<file path="src/rtl/alu_pkg.sv">
// alu_pkg: shared definitions for the ALU functional unit.
//   OP_W      - opcode width
//   alu_op_e  - the eleven defined operation codes; codes 1011-1111 are
//               unassigned and produce a zero result.
package alu_pkg;

  localparam int OP_W = 4;

  typedef enum logic [OP_W-1:0] {
    OP_ADD    = 4'b0000,
    OP_SUB    = 4'b0001,
    OP_AND    = 4'b0010,
    OP_OR     = 4'b0011,
    OP_XOR    = 4'b0100,
    OP_SLL    = 4'b0101,
    OP_SRL    = 4'b0110,
    OP_SLT    = 4'b0111,
    OP_SRA    = 4'b1000,
    OP_SLTU   = 4'b1001,
    OP_PASS_B = 4'b1010
  } alu_op_e;

endpackage

</file>
<file path="src/rtl/alu_core.sv">
// alu_core: purely combinational ALU datapath.
// Ports:
//   op     [OP_W-1:0] operation code (alu_op_e encoding)
//   a      [XLEN-1:0] operand A
//   b      [XLEN-1:0] operand B, or shift amount in its low $clog2(XLEN) bits
//   result [XLEN-1:0] operation result
//   zero              high when result is all zeros
module alu_core
  import alu_pkg::*;
#(
  parameter int XLEN = 32
) (
  input  logic [OP_W-1:0] op,
  input  logic [XLEN-1:0] a,
  input  logic [XLEN-1:0] b,
  output logic [XLEN-1:0] result,
  output logic            zero
);

  localparam int SH_W = $clog2(XLEN);

  // Only the low SH_W bits of b form the shift amount.
  logic [SH_W-1:0] shamt;
  logic            lt_signed;
  logic            lt_unsigned;

  assign shamt       = b[SH_W-1:0];
  assign lt_signed   = $signed(a) < $signed(b);
  assign lt_unsigned = a < b;

  always_comb begin
    result = '0;
    case (op)
      OP_ADD:    result = a + b;
      OP_SUB:    result = a - b;
      OP_AND:    result = a & b;
      OP_OR:     result = a | b;
      OP_XOR:    result = a ^ b;
      OP_SLL:    result = a << shamt;
      OP_SRL:    result = a >> shamt;
      OP_SLT:    result = {{(XLEN-1){1'b0}}, lt_signed};
      OP_SRA:    result = $signed(a) >>> shamt;
      OP_SLTU:   result = {{(XLEN-1){1'b0}}, lt_unsigned};
      OP_PASS_B: result = b;
      default:   result = '0;
    endcase
  end

  assign zero = (result == '0);

endmodule

</file>
<file path="src/rtl/alu_fu.sv">
// alu_fu: pipelined integer ALU functional unit for the Tomasulo core.
// The result is computed combinationally from the issue inputs and captured
// in stage 1; later stages only carry {result, zero, tag}. The CDB outputs
// come straight from the last stage register.
// Ports:
//   clk, rst_n        clock, asynchronous active-low reset
//   flush             kill all in-flight operations (only when the
//                     ALU_FU_FLUSH_EN macro is defined)
//   issue_valid/ready issue handshake from the reservation station
//   issue_op/a/b/tag  operation, operands and destination ROB tag
//   cdb_valid/ready   result handshake towards the CDB arbiter
//   cdb_result/zero/tag result, result==0 flag, ROB tag
//   busy              any stage holds a valid operation
// Optional build macro: ALU_FU_FLUSH_EN adds the flush port.
module alu_fu
  import alu_pkg::*;
#(
  parameter int XLEN   = 32,
  parameter int TAG_W  = 5,
  parameter int STAGES = 2
) (
  input  logic             clk,
  input  logic             rst_n,
`ifdef ALU_FU_FLUSH_EN
  input  logic             flush,
`endif
  input  logic             issue_valid,
  output logic             issue_ready,
  input  logic [OP_W-1:0]  issue_op,
  input  logic [XLEN-1:0]  issue_a,
  input  logic [XLEN-1:0]  issue_b,
  input  logic [TAG_W-1:0] issue_tag,
  output logic             cdb_valid,
  input  logic             cdb_ready,
  output logic [XLEN-1:0]  cdb_result,
  output logic             cdb_zero,
  output logic [TAG_W-1:0] cdb_tag,
  output logic             busy
);

  // Handshakes: a transfer happens at a rising edge when valid && ready.
  // Producers hold valid and payload until that edge; ready never depends on
  // the valid of the same interface; while cdb_valid is high and cdb_ready
  // low, cdb_result/cdb_zero/cdb_tag stay unchanged.

  logic kill;
`ifdef ALU_FU_FLUSH_EN
  assign kill = flush;
`else
  assign kill = 1'b0;
`endif

  logic [STAGES-1:0] stg_v;
  logic [XLEN-1:0]   stg_res  [STAGES];
  logic              stg_zero [STAGES];
  logic [TAG_W-1:0]  stg_tag  [STAGES];

  logic [STAGES-1:0] empty_v;
  logic [STAGES-1:0] adv;

  logic [XLEN-1:0]   core_res;
  logic              core_zero;

  alu_core #(
    .XLEN (XLEN)
  ) u_core (
    .op     (issue_op),
    .a      (issue_a),
    .b      (issue_b),
    .result (core_res),
    .zero   (core_zero)
  );

  // Stage k advances when the CDB accepts or any stage from k to the end is
  // empty: the hole lets everything upstream of it shift by one, which is
  // what collapses bubbles. Written as a flat OR to avoid a ripple loop.
  assign empty_v = ~stg_v;

  always_comb begin
    adv = '0;
    for (int k = 0; k < STAGES; k++) begin
      adv[k] = cdb_ready || (|(empty_v >> k));
    end
  end

  assign issue_ready = adv[0] && !kill;

  always_ff @(posedge clk or negedge rst_n) begin
    if (!rst_n) begin
      stg_v <= '0;
      for (int k = 0; k < STAGES; k++) begin
        stg_res[k]  <= '0;
        stg_zero[k] <= 1'b0;
        stg_tag[k]  <= '0;
      end
    end else if (kill) begin
      // Only the valid bits are cleared; data keeps stale values.
      stg_v <= '0;
    end else begin
      if (adv[0]) begin
        stg_v[0] <= issue_valid;
      end
      if (issue_valid && issue_ready) begin
        stg_res[0]  <= core_res;
        stg_zero[0] <= core_zero;
        stg_tag[0]  <= issue_tag;
      end
      for (int k = 1; k < STAGES; k++) begin
        if (adv[k]) begin
          stg_v[k] <= stg_v[k-1];
          if (stg_v[k-1]) begin
            stg_res[k]  <= stg_res[k-1];
            stg_zero[k] <= stg_zero[k-1];
            stg_tag[k]  <= stg_tag[k-1];
          end
        end
      end
    end
  end

  assign cdb_valid  = stg_v[STAGES-1] && !kill;
  assign cdb_result = stg_res[STAGES-1];
  assign cdb_zero   = stg_zero[STAGES-1];
  assign cdb_tag    = stg_tag[STAGES-1];
  assign busy       = |stg_v;

endmodule
</file>
<file path="config.mk">
export PLATFORM = ihp-sg13g2
export DESIGN_NAME = alu_fu
export DESIGN_NICKNAME = d
export VERILOG_FILES = /design/src/rtl/alu_pkg.sv /design/src/rtl/alu_core.sv /design/src/rtl/alu_fu.sv
export SDC_FILE = /design/constraint.sdc
export NUM_CORES = 1
export LEC_CHECK = 0
export BUFFER_PORTS_ARGS = -buffer_cell sg13g2_buf_2
export CORE_MARGIN = 22
export CORE_UTILIZATION = 64
export DETAILED_ROUTE_END_ITERATION = 10
export GPL_ROUTABILITY_DRIVEN = 1
export GPL_TIMING_DRIVEN = 0
export PLACE_DENSITY = 0.84
export RECOVER_POWER = 50
export SLEW_MARGIN = 20
export SYNTH_ARGS = -nofsm -noshare
export SYNTH_HDL_FRONTEND = slang
export SYNTH_SLANG_ARGS = --single-unit
</file>
<file path="constraint.sdc">
create_clock -name clk -period 3.4 [get_ports clk]
set_input_delay 0.34 -clock clk [delete_from_list [all_inputs] [get_ports clk]]
set_output_delay 0.34 -clock clk [all_outputs]
set_load 0.02 [all_outputs]
</file>
==> results of run 1 <==
area by class of cell:
cell class	instances	share of cell area, %
plain buffers	277	9.138
clock inverters	2	0.04304
clock buffers	17	2.962
flip-flops and latches	78	15.11
inverters	69	1.485
repair buffers	234	7.603
multi-input cells	1453	63.66
what timing repair did:
| action | CTS | global route |
|---|---|---|
| pin swaps | 5 | 8 |
| setup buffers | 10 | 5 |
| resized for setup | 27 | 16 |
| endpoints found under the setup margin | 11 | 1 |
cell usage in the layout (no fill, tap or decap), drive strengths merged, types with 10 or more instances in the layout:
master  netlist  final
buf         277    528
o21ai       234    234
nand2       180    180
mux2        154    154
nor2        152    152
a21oi       136    136
dfrbpq       78     78
inv          69     71
a22oi        71     71
nor3         56     56
nand3        53     53
a221oi       53     53
and2         48     48
nand2b       46     46
nor2b        40     40
mux4         33     33
xnor2        32     32
a21o         32     32
nand4        29     29
or2          25     25
xor2         22     22
nor4         21     21
and4         10     10
path summary, 6_finish.rpt:
check,endpoint,slack (ns),depth (start not counted)
max in group asynchronous,stg_res[44]$_DFFE_PN0P_,2.41,4
min in group asynchronous,stg_res[55]$_DFFE_PN0P_,0.58,3
worst max-delay path,stg_zero[1]$_DFFE_PN0P_,0.06,19
worst min-delay path,stg_v[0]$_DFFE_PN0P_,0.24,2
worst max register to register,stg_zero[1]$_DFFE_PN0P_,1.08,16
worst min register to register,stg_res[45]$_DFFE_PN0P_,0.29,2
metal layers:
metal / routed length, um / global-route usage (%) / vias up
Metal5: 3667 / 1.490 / -
Metal4: 16260 / 6.293 / 326
Metal3: 31410 / 27.70 / 1954
Metal2: 29510 / 43.89 / 7390
Metal1: - / - / 7172
through the flow:
| step | cells | utilization [%] | hold WS, ns | power, mW | setup slack [ns] |
|---|---|---|---|---|---|
| 2_1_floorplan | 1877 | - | 0.2605 | 2.510 | 0.6989 |
| 3_3_place_gp | 1935 | 66.42 | 0.2709 | 2.891 | -0.1508 |
| 3_5_place_dp | 2096 | 69.78 | 0.2767 | 2.988 | -1.570 |
| 4_1_cts | 2125 | 72.47 | 0.2280 | 4.038 | 0.003189 |
| 5_1_grt | 2130 | 72.77 | 0.2294 | 4.228 | -0.003889 |
| 6_report | 2130 | 72.77 | 0.2400 | 4.089 | 0.06236 |
state kept, by name, indices dropped and copies added, names as in the netlist:
name and count:
stg_res 32, stg_tag 5, cdb_zero 1, stg_zero 1
cdb_result 32, stg_v 2, cdb_tag 5
power groups by stage:
stage                     clock network (mW)  logic, mW  registers, mW
after floorplan                            0      0.973           1.54
after global placement                     0       1.34           1.56
after detailed placement                   0       1.42           1.56
after CTS                               1.01       1.46           1.57
after global routing                    1.05       1.60           1.58
final                                   1.01       1.52           1.57
kinds of logic (layout without fill, tap and decap cells):
family	after synthesis	after routing	synth area share [%]
DFF	78	78	16.94
xor gates and xnor gates	54	54	3.474
muxes	187	187	17.96
buffers and inverters	346	599	11.91
AOI/OAI and AO/OA	526	526	23.55
and+or+nand+nor	686	686	26.17
==> impl_metrics.tcl, run 1 <==
set metrics [dict create \
    final-seq-area_um2 3821 \
    crit_path_end_kind "flop" \
    drive_above_1_share_pct 8.263 \
    holdBufCountCts 0 \
    num-nets-final 2207 \
    netlist_instances 1877 \
    min_period_over_period_pct 98.17 \
    cts_sinks 78 \
    die_h_um 231.8 \
    taps 0 \
    power_density_nw_per_um2 161.6 \
    cp_data_arrival_time_ns 3.51 \
    vias 16840 \
    hp-start "issue_valid" \
    first_global_vias 15330 \
    ir_drop_v 0.01082 \
    synth_most_common_cell "o21ai_1" \
    nFillCells 1695 \
    grt_pass1_wl_um 117200 \
    seq_power_share_pct 38.3 \
    clk_pin_slew_ns 0.03 \
    drv_fanout 1 \
    worst_pin_slew_ns 0.5358 \
    seq_area_frac_synth_pct 16.94 \
    place_area_um2 24260 \
    cp_top_family "buffers and inverters" \
    critical_path_required_ns 3.57 \
    stdcell_area_um2 25300 \
    internal-power_mw 2.808 \
    ys_warn_count 1 \
    p_sw_mw 1.280 \
    multi_input_area_um2 16100 \
    antenna_found_initial 0 \
    p_leak_nw 746.5 \
    cts_root_buf "buf_8" \
    drcViolationCount 0 \
    grt_use_total_pct 19.25 \
    cp_cell_sequence "buf_1 > buf_2 > buf_2 > buf_1 > buf_1 > buf_1 > buf_2 > buf_1 > buf_2 > a21oi_1 > nor4_1 > o21ai_1 > a221oi_1 > buf_2 > and4_1 > nand4_1 > nor4_2 > and4_1 > a21o_1" \
    cts_tree "done" \
    synth_area_leaders "dfrbpq_1, mux2_1, o21ai_1" \
    fin_crit_ns 3.338 \
    yosysTopAreaCell "dfrbpq_1" \
    yosysTopAreaCellShare_pct 16.94 \
    place_hpwl_um 65300 \
    hp-class "input port to flop" \
    numPortBuffers 58 \
    wl_um 80860 \
    worstSetupStartpoint "issue_op[0]" \
    clock_latency_ns 0.30 \
    synth_commonest_cells "o21ai_1, buf_1, nand2_1" \
    ys.flop_type "dfrbpq_1" \
    skew_ns 0.009408 \
    startpoint_type "input port" \
    cpPeakStageDelay_ns 0.29 \
    setup_violations 0 \
    max_freq_mhz 299.6 \
    synth.distinct_cells 36 \
    die-area_um2 53720 \
    path_buf_inv 10 \
    relSlewSlack_pct 78.63 \
    gp_congestion 0.8097 \
    clockBufferDepth 2 \
    post_drt_via_cell_ratio 7.907 \
    outcome "finished, violations left" \
    core_um2 34760 \
    syn-cell-area_um2 22560 \
    crit_slowest_cell "buf_1" \
    pin_count 118 \
    ys_seq_elements 78 \
    start_util_pct 64.91 \
    slew_violations 0 \
    htree_levels 4 \
    path_max_fanout 8 \
    syn_nets 1954 \
    swShare_pct 31.30 \
    grt_max_degree 17 \
    crit_type "input port to flop" \
    grt-ovfl-total 0 \
    violations "fanout limit" \
    firstDrtPassIters 5 \
    num_rows 49 \
    diodes 0 \
    drv_cap 0 \
    final-hold-violation-count 0 \
    wl_per_cell_um 37.96 \
    numCtsBuffers 17 \
    avgSynthCellArea_um2 12.02 \
    clock_power_share_pct 24.6 \
    drt_iter0_drc 2393 \
    tns_ns 0 \
    pwr-share-comb_pct 37.1 \
    postRouteAntennaNets 0 \
    area_growth_pct 12.11 \
    die_w_um 231.8 \
    r2r-start "stg_v[0]$_DFFE_PN0P_" \
]
No activity file was read; power rests on OpenSTA's default activity.
==> run 2, diff against run 1 <==
CORE_UTILIZATION = 40   (was 64)
PLACE_DENSITY = unset   (was 0.84)
==> run 2 against run 1 <==
The flow still finishes with violations (fanout limit). Clock-buffer cell count unchanged. Final cell count increased by 0.75%. Sequential power about the same. Largest power group unchanged.
==> impl_metrics.tcl, run 2 (synthesis gave the netlist of run 1 again) <==
set metrics [dict create \
    outcome "finished, violations left" \
    violations "fanout limit" \
    diodes 0 \
    die_h_um 281.5 \
    wl_um 84840 \
    crit_type "input port to flop" \
    startpoint_type "input port" \
    clk_pin_slew_ns 0.03 \
    cts_root_buf "buf_8" \
    skew_ns 0.005638 \
    numPortBuffers 58 \
    metal4_length_um 12990 \
    num-nets-final 2223 \
    stdcell_count 2146 \
    multi_input_area_um2 16100 \
    taps 0 \
    wl_per_cell_um 39.53 \
    drt_iter0_drc 1980 \
    grt_pass1_wl_um 120400 \
    drive_above_1_share_pct 7.968 \
    clockBufferDepth 2 \
    grt_max_degree 17 \
    grt-ovfl-total 0 \
    postRouteAntennaNets 0 \
    slew_violations 0 \
    dp.cells 2096 \
    r2r_setup_slack_ns 1.15 \
    area_growth_pct 12.61 \
    final-seq-area_um2 3821 \
    power_density_nw_per_um2 159.3 \
    ir_drop_v 0.004829 \
    place_ws_ns -1.622 \
    fin_crit_ns 3.381 \
    path_max_fanout 8 \
    final_cell_mix "buf_1, o21ai_1, nand2_1, mux2_1, nor2_1" \
    highest_layer "Metal5" \
    grt_use_total_pct 13.48 \
    min_period_over_period_pct 99.45 \
    drv_fanout 1 \
    numCtsBuffers 17 \
    drcViolationCount 0 \
    pin_count 118 \
    max_freq_mhz 295.7 \
    post_drt_via_cell_ratio 7.620 \
    place_hpwl_um 71150 \
    setup_violations 0 \
    relSlewSlack_pct 75.75 \
    worst_pin_slew_ns 0.6081 \
    place_area_um2 24260 \
    gp_congestion 0.6982 \
    start_util_pct 40.60 \
    antenna_found_initial 0 \
    fin_util_pct 45.72 \
    critical_path_required_ns 3.57 \
    core_um2 55570 \
    crit_path_end_kind "flop" \
    drv_cap 0 \
    hp-class "input port to flop" \
    holdBufCountCts 0 \
    cts_sinks 78 \
    nFillCells 3563 \
    power.total_mw 4.048 \
    firstDrtPassIters 8 \
    wl_metal2_um 32700 \
    cts_tree "done" \
    num_rows 62 \
    htree_levels 4 \
    tns_ns 0 \
    first_global_vias 15220 \
    wl_metal3_um 36630 \
    stdcell_area_um2 25410 \
    whs_ns 0.2208 \
    rsz0062_at_grt "yes" \
    die-area_um2 79250 \
    p_leak_nw 1988 \
    cp_data_arrival_time_ns 3.55 \
    vias 16350 \
    die_w_um 281.5 \
    layout_commonest_cell "buf_1" \
    final-hold-violation-count 0 \
    clock_latency_ns 0.29 \
    setup_slack_ns 0.01871 \
]
-- run 2: path summary, 6_finish.rpt --
kind,startpoint,end,cells past startpoint
min in group asynchronous,rst_n,stg_res[39]$_DFFE_PN0P_,3
max in group asynchronous,rst_n,cdb_result[5]$_DFFE_PN0P_,5
max,issue_b[1],stg_zero[1]$_DFFE_PN0P_,19
max reg2reg,stg_v[0]$_DFFE_PN0P_,stg_zero[1]$_DFFE_PN0P_,16
min,issue_valid,stg_v[0]$_DFFE_PN0P_,2
min reg2reg,stg_res[48]$_DFFE_PN0P_,stg_res[48]$_DFFE_PN0P_,2
-- run 2: layer usage --
metal / vias to the layer above / global-route usage (%)
Metal4: 166 / 3.111
Metal5: - / 1.024
Metal2: 7467 / 29.81
Metal3: 1506 / 21.10
Metal1: 7214 / -
-- run 2: power by group --
part / internal (mW) / switching [mW]
sequential: 1.49 / 0.0595
combinational: 0.617 / 0.897
clock: 0.704 / 0.279
total: 2.81 / 1.24
-- run 2: final cells by class --
class | instances | area share, %
Multi-Input combinational cell | 1453 | 63.37
Sequential cell | 78 | 15.04
Buffer | 277 | 9.119
Timing Repair Buffer | 250 | 7.998
Clock buffer | 17 | 2.949
Inverter | 69 | 1.478
Clock inverter | 2 | 0.04284
-- run 2: critical path, cell delays in order --
cell      delay (ns)
buf_1           0.10
inv_1           0.06
buf_2           0.10
buf_2           0.10
buf_1           0.29
buf_2           0.21
buf_2           0.21
mux2_1          0.25
a21oi_1         0.10
nand4_1         0.22
a221oi_1        0.14
buf_2           0.14
nand4_1         0.24
nor4_2          0.19
and4_1          0.24
nand4_1         0.15
nor4_2          0.16
and4_1          0.20
a21o_1          0.10
-- run 2: repair_timing --
action / 4_1_cts / 5_1_grt
pin swaps: 4 / 9
resized for setup: 24 / 20
setup buffers: 23 / 8
endpoints found under the setup margin: 15 / 2
==> run 3, diff against run 2 <==
CTS_CLUSTER_SIZE = 5   (was unset)
clock period = 4.2 ns   (was 3.4 ns; I/O delays follow)
==> run 3 against run 2 <==
The run still ends with fanout limit unresolved. Clock-buffer cell count did not move. Worst hold slack improved by 0.060 ns. Combinational power fell by 21%. Die area did not move. Non-clock buffer count fell by 26. Final cell count fell by 1.2%. Routed wire length fell by 0.65%. Register-to-register slack improved by 0.42 ns.
==> impl_metrics.tcl, run 3 (synthesis gave the netlist of run 1 again) <==
set metrics [dict create \
    area_growth_pct 10.99 \
    fin_util_pct 45.07 \
    antenna_found_initial 0 \
    hold_depth 2 \
    wl_um 84290 \
    violations "fanout limit" \
    crit_slowest_cell "a221oi_1" \
    clock_latency_ns 0.29 \
    wl_per_cell_um 39.76 \
    place_hpwl_um 71150 \
    num-nets-final 2197 \
    numCtsBuffers 17 \
    cpPeakStageDelay_ns 0.33 \
    r2r_end "stg_zero[1]$_DFFE_PN0P_" \
    r2r_setup_slack_ns 1.57 \
    grt-ovfl-total 0 \
    min_period_over_period_pct 97.21 \
    taps 0 \
    vias 16220 \
    numPortBuffers 58 \
    die-area_um2 79250 \
    max_freq_mhz 244.9 \
    grt_pass1_wl_um 120000 \
    cts_root_buf "buf_8" \
    worstHoldEndpoint "stg_res[48]$_DFFE_PN0P_" \
    grt_max_degree 17 \
    holdBufCountCts 0 \
    path_buf_inv 12 \
    ir_drop_v 0.003819 \
    metal4_length_um 12570 \
    firstDrtPassIters 5 \
    drv_fanout 1 \
    cts_sinks 78 \
    crit_type "input port to flop" \
    num_rows 62 \
    diodes 0 \
    drt_iter0_drc 1966 \
    cp_top_family "buffers and inverters" \
    clockBufferDepth 2 \
    postRouteAntennaNets 0 \
    clk_pin_slew_ns 0.03 \
    wl_metal2_um 32470 \
    core_um2 55570 \
    power.total_mw 3.256 \
    path_max_fanout 8 \
    startpoint_type "input port" \
    drive_above_1_share_pct 6.557 \
    skew_ns 0.004385 \
    die_w_um 281.5 \
    htree_levels 4 \
    drv_cap 0 \
    relSlewSlack_pct 72.66 \
    layout_commonest_cell "buf_1" \
    grt_use_total_pct 13.44 \
    crit_top_cell "buf_2" \
    drcViolationCount 0 \
    start_util_pct 40.60 \
    die_h_um 281.5 \
    outcome "finished, violations left" \
    setup_violations 0 \
    nFillCells 3575 \
    r2r-start "stg_v[0]$_DFFE_PN0P_" \
    final-hold-violation-count 0 \
    crit_path_end_kind "flop" \
    slew_violations 0 \
    p_leak_nw 2007 \
    reg2reg_depth 15 \
    fin_crit_ns 4.083 \
    wl_metal3_um 36900 \
    gp_congestion 0.6982 \
    post_drt_via_cell_ratio 7.650 \
    first_global_vias 15130 \
    power_density_nw_per_um2 130.0 \
    cts_tree "done" \
    worst_pin_slew_ns 0.6854 \
    hp-class "flop to flop" \
    pin_count 118 \
    critical_path_required_ns 4.37 \
    final_cell_mix "buf_1, o21ai_1, nand2_1, mux2_1, nor2_1" \
    hp-start "stg_res[48]$_DFFE_PN0P_" \
    cp_cell_sequence "buf_8 > buf_2 > buf_4 > buf_2 > buf_4 > buf_1 > buf_2 > buf_2 > buf_4 > buf_2 > buf_2 > buf_2 > a21o_1 > mux4_1 > a21oi_1 > mux2_1 > a221oi_1 > and2_1 > nand4_1 > nor4_2 > and4_1 > a21o_1" \
    cp_data_arrival_time_ns 4.26 \
    rsz0062_at_grt "no" \
]
run 3: timing repair:
item                       4_1_cts  5_1_grt
pin swaps                        0        2
setup endpoints to repair        2        1
setup buffers                    4        1
gates resized for setup          5        2
run 3: worst reg2reg max path: stages (launching register included):
cell and delay [ns]:
dfrbpq_1 0.19, nand3b_1 0.05, buf_1 0.10, nand2_1 0.06, buf_1 0.17, a21oi_1 0.11
o21ai_1 0.07, nor2b_1 0.08, nand4_1 0.10, a221oi_1 0.46, and3_1 0.26, and4_1 0.22
nand4_1 0.15, nor4_2 0.19, and4_1 0.19, a21o_1 0.10
run 3: per-layer routing:
| layer | GRT usage [%] | part of all wire [%] |
|---|---|---|
| Metal4 | 3.036 | 15 |
| Metal2 | 29.71 | 39 |
| Metal3 | 21.27 | 44 |
| Metal5 | 0.8527 | 2.8 |
run 3: cell type report:
class / count / area [um2] / area share (%)
clock buffers: 17 / 749.3 / 2.992
inverters: 69 / 375.6 / 1.500
repair buffers: 224 / 1709 / 6.825
clock inverters: 2 / 10.89 / 0.04347
multi-input cells: 1453 / 16070 / 64.15
flip-flops and latches: 78 / 3821 / 15.26
plain buffers: 277 / 2312 / 9.230
run 3: worst max path at each step:
stage	start	to	slack (ns)	cells past startpoint
4_1_cts	issue_b[0]	stg_zero[1]$_DFFE_PN0P_	0.12	22
3_3_place_gp	issue_b[1]	stg_zero[1]$_DFFE_PN0P_	0.44	16
2_1_floorplan	issue_b[0]	stg_zero[1]$_DFFE_PN0P_	1.42	19
5_1_grt	issue_b[0]	stg_zero[1]$_DFFE_PN0P_	0.01	22
6_report	issue_b[0]	stg_zero[1]$_DFFE_PN0P_	0.12	22
3_5_place_dp	issue_b[0]	stg_zero[1]$_DFFE_PN0P_	-0.90	22
run 3: through the flow:
step / hold WS [ns] / cells / worst slack (ns) / area [um2] / TNS, ns
final: 0.2810 / 2120 / 0.1171 / 25040 / 0
after global routing: 0.2735 / 2120 / 0.01072 / 25040 / 0
after CTS: 0.2790 / 2119 / 0.1247 / 25060 / 0
after detailed placement: 0.2768 / 2096 / -0.9020 / 24260 / -2.116
after global placement: 0.2715 / 1935 / 0.4362 / 23090 / 0
after floorplan: 0.2605 / 1877 / 1.419 / 22560 / 0
run 3: power by group:
| part | internal [mW] | total, mW | switching, mW |
|---|---|---|---|
| Combinational | 0.483 | 1.20 | 0.719 |
| Sequential | 1.21 | 1.25 | 0.0482 |
| Clock | 0.570 | 0.800 | 0.228 |
